===== src/rtl/fifo_wr_arbiter.sv =====
// Round-robin arbiter that gives NREQ requesters shared access to one async FIFO write port.
// An owner keeps the port for at most MAX_BURST accepted writes, or until it drops its request.
module fifo_wr_arbiter #(
  parameter int NREQ      = 4,
  parameter int DWIDTH    = 8,
  parameter int MAX_BURST = 4
) (
  input  logic                   wr_clk,
  input  logic                   reset_w,
  input  logic [NREQ-1:0]        req,
  input  logic [NREQ*DWIDTH-1:0] req_data,
  input  logic                   wr_full,
  output logic [NREQ-1:0]        grant,
  output logic [NREQ-1:0]        ack,
  output logic                   write_enable,
  output logic [DWIDTH-1:0]      data_in,
  output logic [15:0]            wr_count
);

  localparam int          IW        = (NREQ > 1) ? $clog2(NREQ) : 1;
  localparam int unsigned NREQ_U    = NREQ;
  localparam logic [3:0]  LAST_BEAT = 4'(MAX_BURST - 1);

  typedef enum logic {IDLE, OWN} state_t;

  state_t        state;
  logic [IW-1:0] owner;
  logic [IW-1:0] last_owner;
  logic [3:0]    burst_cnt;

  logic [IW-1:0] rr_base;
  logic [IW-1:0] cand;
  logic [IW-1:0] win_idx;
  logic          win_valid;
  logic          release_now;

  // While owning, the search starts after the current owner so that the
  // winner already reflects the priority that takes effect at release.
  always_comb begin
    rr_base   = (state == OWN) ? owner : last_owner;
    cand      = '0;
    win_idx   = '0;
    win_valid = 1'b0;
    for (int unsigned k = 1; k <= NREQ_U; k++) begin
      cand = IW'((32'(rr_base) + k) % NREQ_U);
      if (!win_valid && req[cand]) begin
        win_valid = 1'b1;
        win_idx   = cand;
      end
    end
  end

  assign ack          = grant & req & {NREQ{~wr_full}};
  assign write_enable = |ack;

  always_comb begin
    data_in = '0;
    for (int unsigned i = 0; i < NREQ_U; i++) begin
      if (grant[i]) data_in = data_in | req_data[i*DWIDTH +: DWIDTH];
    end
  end

  // ack is already masked by wr_full, so a stalled burst can never reach its limit.
  assign release_now = (state == OWN) &&
                       (!req[owner] || (write_enable && (burst_cnt == LAST_BEAT)));

  always_ff @(posedge wr_clk or negedge reset_w) begin
    if (!reset_w) begin
      state      <= IDLE;
      grant      <= '0;
      owner      <= '0;
      last_owner <= IW'(NREQ - 1);
      burst_cnt  <= '0;
      wr_count   <= '0;
    end else begin
      if (write_enable) wr_count <= wr_count + 16'd1;

      case (state)
        IDLE: begin
          if (win_valid) begin
            state     <= OWN;
            grant     <= NREQ'(1) << win_idx;
            owner     <= win_idx;
            burst_cnt <= '0;
          end
        end
        OWN: begin
          if (release_now) begin
            last_owner <= owner;
            burst_cnt  <= '0;
            if (win_valid) begin
              grant <= NREQ'(1) << win_idx;
              owner <= win_idx;
            end else begin
              grant <= '0;
              state <= IDLE;
            end
          end else if (write_enable) begin
            burst_cnt <= burst_cnt + 4'd1;
          end
        end
        default: state <= IDLE;
      endcase
    end
  end

endmodule

===== config.mk =====
export PLATFORM = ihp-sg13g2
export DESIGN_NAME = fifo_wr_arbiter
export DESIGN_NICKNAME = d
export VERILOG_FILES = /design/src/rtl/fifo_wr_arbiter.sv
export SDC_FILE = /design/constraint.sdc
export NUM_CORES = 1
export LEC_CHECK = 0
export CAP_MARGIN = 10
export CORE_UTILIZATION = 50
export CTS_CLUSTER_DIAMETER = 150
export DETAILED_ROUTE_END_ITERATION = 12
export DONT_BUFFER_PORTS = 1
export GPL_TIMING_DRIVEN = 0
export PLACE_DENSITY = 0.67
export SYNTH_ARGS = -nofsm -noshare
export SYNTH_HDL_FRONTEND = slang
export SYNTH_SLANG_ARGS = --single-unit

===== constraint.sdc =====
create_clock -name wr_clk -period 2.93 [get_ports wr_clk]
set_clock_uncertainty 0.15 [all_clocks]
set_input_delay 0.1465 -clock wr_clk [delete_from_list [all_inputs] [get_ports wr_clk]]
set_output_delay 0.1465 -clock wr_clk [all_outputs]
set_load 0.005 [all_outputs]

## Yosys cells after proc, flatten, opt, wreduce, memory -nomap -nowiden

Cells that the tools add are included.

- Add/sub/neg operators: 6
- Magnitude comparators: 5
- Eq/ne operators: 4
- Shifts and indexed selects: 1
- Multiplexer cells: 37
- Bitwise operators: 7
- Reductions and logical operators: 14

Operators with widths:

| operator | count |
|---|---|
| $mux W8 | 4 |
| $mux W4 | 6 |
| $or A8 B8 Y8 | 3 |
| $add A16 B1 Y16 const B | 1 |
| $pmux W4 S2 | 2 |
| $lt A2 B3 Y1 const B | 5 |
| $mux W2 | 7 |
| $mux W1 | 11 |
| $bmux W1 S2 | 5 |
| $and A4 B4 Y4 | 2 |
| $reduce_and A2 Y1 | 3 |
| $logic_and A1 B1 Y1 | 5 |
| $add A2 B1 Y2 const B | 2 |
| $add A2 B2 Y2 const B | 2 |
| $add A4 B1 Y4 const B | 1 |
| $eq A4 B2 Y1 const B | 1 |
| $logic_not A1 Y1 | 4 |
| $pmux W2 S2 | 1 |
| $reduce_or A4 Y1 | 1 |
| $shl A1 B2 Y4 const A | 1 |
| $ne A3 B2 Y1 const B | 1 |
| $ne A2 B1 Y1 const B | 1 |
| $ne A2 B2 Y1 const B | 1 |
| $not A1 Y1 | 2 |
| other kinds (2) | 2 |

- Flip-flop bits (word level): 29
- Input bits: 39
- Logic and storage cells: 80

## Longest topological paths before layout

- Depth in word-level cells: 18
- Gate-level depth with buffers: 7
- Mapped depth without buffers: 5

## Worst setup path before layout

OpenSTA, ideal clock, no wires.

- Path type: reg2reg
- From: reg grant[0]
- To: reg last_owner[1]
- Data arrival time: 0.917 ns
- Required time: 2.658 ns
- Slack: 1.741 ns
- Cell stages (with the launch flop): 8
- Buffers on the path: 2
- Period minus slack after synthesis: 1.189 ns
- Cell sequence: dfrbpq_1 > buf_8 > a22oi_1 > a21oi_2 > buf_8 > a22oi_1 > nor2_1 > mux2_1

- Cells in the longest elaborated chain, start to end: 7

RTL lines:

| what | line | RTL |
|---|---|---|
| from (decl) | 13 | `output logic [NREQ-1:0] grant,` |
| from (signal assigned) | 82 | `grant <= NREQ'(1) << win_idx;` |
| from (signal assigned) | 92 | `grant <= NREQ'(1) << win_idx;` |
| $and A4 B4 Y4 (2 in series) | 53 | `assign ack = grant & req & {NREQ{~wr_full}};` |
| $reduce_or A4 Y1 | 54 | `assign write_enable = \|ack;` |
| net write_enable | 15 | `output logic write_enable,` |
| $logic_and A1 B1 Y1 | 65 | `(!req[owner] \|\| (write_enable && (burst_cnt == LAST_BEAT)));` |
| $logic_or A1 B1 Y1 | 65 |  |
| $logic_and A1 B1 Y1 | 64 | `assign release_now = (state == OWN) &&` |
| $reduce_and A2 Y1 (no line) | n/a |  |
| to (signal assigned) | 72 | `last_owner <= IW'(NREQ - 1);` |
| to (signal assigned) | 89 | `last_owner <= owner;` |
| to (decl) | 28 | `logic [IW-1:0] last_owner;` |

The timed path passes the listed nets, and every way through them passes these cells.
A chain may end at the register's enable or synchronous reset.

## Worst setup path in the final report

Ends and elaborated chain as after synthesis.

==> impl_metrics.csv <==
group,metric,value,unit
cts,cts_buffers,9,
cells_and_area,drive_gt1_share,8.45,%
synth,seq_area_frac_synth,46.7,%
die,core.rowCount,20,
pwr,clockPowerShare,15.6,%
timing,drv_slew,0,
cts,cts_max_level,3,
routing,drt-vias-per-instance,6.85,
routing,drc,0,
die,coreArea,5840,µm²
status,status,"finished clean",
pwr,power_switching_share,27.5,%
synth,synth-compound-area-share,15.6,%
synth,synth_area_leaders,"dfrbpq_1, a22oi_1, nand2_1",
critical_path,worstPathMaxFanout,8,
synth,synthSimpleGateAreaFrac,21.3,%
die,die_y,113,µm
cts,ctsRootBufferMaster,"buf_4",
synth,synth-xor-area-share,8.12,%
pwr,irDropWorstVdd,2150,µV
timing,rsz0062_at_grt,"false",
timing,timing.fmax,0.572,GHz
synth,ys_warn_count,1,
routing,first_pass_iters,4,
routing,dr.first_iter.drc_count,57,
global_route,first_global_vias,1383,
critical_path,ff2ff_path_depth,9,
timing,finalSetupTns,0,ns
timing,setup_viol,0,
cts,hold_buffers,4,
global_route,grtUsageTotal,6.90,%
critical_path,worst-endpoint-arrival,1.69,ns
timing,period_minus_slack,1.75,ns
synth,syn-cell-area,3040,µm²
die,ios,72,
min_path,whs_path_depth,3,
critical_path,endpoint_kind,"flip-flop",
run,cap_violations,0,
die,die_x,113,µm
cells_and_area,nets,251,
min_path,min_from,"req[0]",
global_route,grt_overflow,0,
routing,num_vias,1459,
cts,cts_setup_buffers,0,
min_path,hold_end,"burst_cnt[3]",
cells_and_area,insertedDiodeCount,0,
cts,ctsResizeCount,0,
routing,wire_per_inst,29.5,µm
timing,tightest_slew,0.258,ns
global_route,antenna_found_initial,0,
die,die-area,12800,µm²
timing,slew_headroom,89.7,%
critical_path,regToRegSetupSlack,1.18,ns
pwr,power.share.sequential,55.7,%
critical_path,path_class,"reg -> reg",
cells_and_area,area_growth_syn_to_layout,9.61,%
pwr,p_leak,174,nW
placement,dpl.hpwl,5.01,mm
cts,clk_pin_slew,0.04,ns
global_route,grt_pass1_wl,9.45,mm
die,initial_core_util,52.0,%
synth,yosysTopAreaCell,"dfrbpq_1",
critical_path,r2r-end,"last_owner[1]",
synth,ys_ff_latch,29,
placement,port_buffers,0,
pwr,combinationalPowerShare,28.7,%
routing,routed_wl,6.29,mm
pwr,p_sw,0.000358,W
synth,synth_comb_area_leader,"simple AND/OR/NAND/NOR gates",
synth,syn_avg_cell_area,16.3,µm²
synth,synthCells,186,
timing,finalHoldViolCount,0,
pwr,internal_power,0.000943,W
synth,syn-num-nets,225,
global_route,grt_max_degree,30,
pwr,total_power,0.00130,W
min_path,hold_path_class,"in -> reg",
synth,post_synth_num_cell_types,28,
timing,fanout_violations,0,
die,n_tap_cell,0,
routing,ant_nets,0,
cts,clock-sinks,29,
critical_path,reg2reg_from,"grant[0]",
cts,clockBufferDepth,2,
synth,yosysTopAreaCellShare,46.7,%
timing,final.period_utilization,59.7,%
pwr,powerDensity,390,nW/µm²
critical_path,start_kind,"flip-flop",
cts,clk_latency,0.21,ns
cts,cts_tree,"done",
synth,synthMuxAreaShare,2.98,%
critical_path,required,2.87,ns
placement,gp_congestion,0.477,
-- power groups by stage --
stage	Sequential [W]	Clock (W)	Combinational (W)
3_3_place_gp	0.000730	0	0.000340
5_1_grt	0.000738	0.000223	0.000423
6_report	0.000724	0.000203	0.000373
4_1_cts	0.000727	0.000208	0.000374
2_1_floorplan	0.000710	0	0.000287
3_5_place_dp	0.000733	0	0.000363
-- area by class of cell --
type | count | area (µm²)
clock buffer | 9 | 131
clock inverter | 3 | 16.3
inverter | 14 | 76.2
buffer | 6 | 83.5
timing repair buffer | 15 | 145
sequential | 29 | 1420
multi-input combinational | 137 | 1460
fill | 321 | 2510
-- placed cells by master, fill, tap and decap left out, types with 6 or more instances in the layout --
master / n
nand3_1: 7
nor3_1: 6
xnor2_1: 9
buf_4: 10
a21oi_1: 7
xor2_1: 8
dfrbpq_1: 29
buf_1: 14
nand2_1: 25
inv_1: 17
a22oi_1: 21
nor2_1: 8
o21ai_1: 11
-- registers in the layout, indices dropped and copies added (netlist names) --
name and cells:
last_owner 2, state 1, grant 4, burst_cnt 4
wr_count 16, owner 2
-- worst max-delay path: stages (launching register included) --
cell,delay [ns]
dfrbpq_1,0.22
buf_8,0.10
buf_1,0.17
a22oi_1,0.14
a21oi_2,0.15
buf_8,0.12
buf_1,0.15
a22oi_1,0.10
nor2_1,0.14
mux2_1,0.19
-- metrics by stage --
step	instance area [µm²]	utilization [%]	instances	worst slack (ns)	hold WS, ns
2_1_floorplan	3040	-	186	1.74	0.0935
3_3_place_gp	3040	52.0	186	1.58	0.114
3_5_place_dp	3080	52.8	192	1.18	0.113
4_1_cts	3300	56.4	208	1.17	0.00399
5_1_grt	3330	57.0	213	1.06	0.0302
6_report	3330	57.0	213	1.18	0.0194
-- cells in the mapped netlist, drive strengths merged --
cell type,instances
nor4,2
nand3,7
nor2b,2
a221oi,2
nand4,5
or2,2
nor3,8
mux2,5
nand2b,1
or3,2
xnor2,9
buf,6
and3,3
a21o,2
a21oi,9
and4,1
a22oi,21
nor2,8
o21ai,11
inv,14
nand2,25
and2,4
xor2,8
dfrbpq,29
-- layer usage --
metal   global-route usage [%]  routed length, µm
Metal5                       0                  0
Metal4                       0                 97
Metal3                    9.81               2530
Metal2                    18.9               3660
-- logic make-up (layout without fill, tap and decap cells) --
group | Yosys count | count (layout)
xor gates and xnor gates | 17 | 17
DFF | 29 | 29
and+or+nand+nor | 70 | 70
AOI/OAI and AO/OA | 45 | 45
muxes | 5 | 5
buffers and inverters | 20 | 47
-- worst max path at each step --
stage             start            end  slack [ns]  depth (start not counted)
4_1_cts        grant[0]  last_owner[1]        1.17                          9
3_5_place_dp   grant[0]  last_owner[0]        1.18                          9
5_1_grt        grant[0]  last_owner[1]        1.06                          9
6_report       grant[0]  last_owner[1]        1.18                          9
2_1_floorplan  grant[0]  last_owner[1]        1.74                          7
3_3_place_gp   grant[0]  last_owner[1]        1.58                          7
Power figures use the tool's default switching activity.
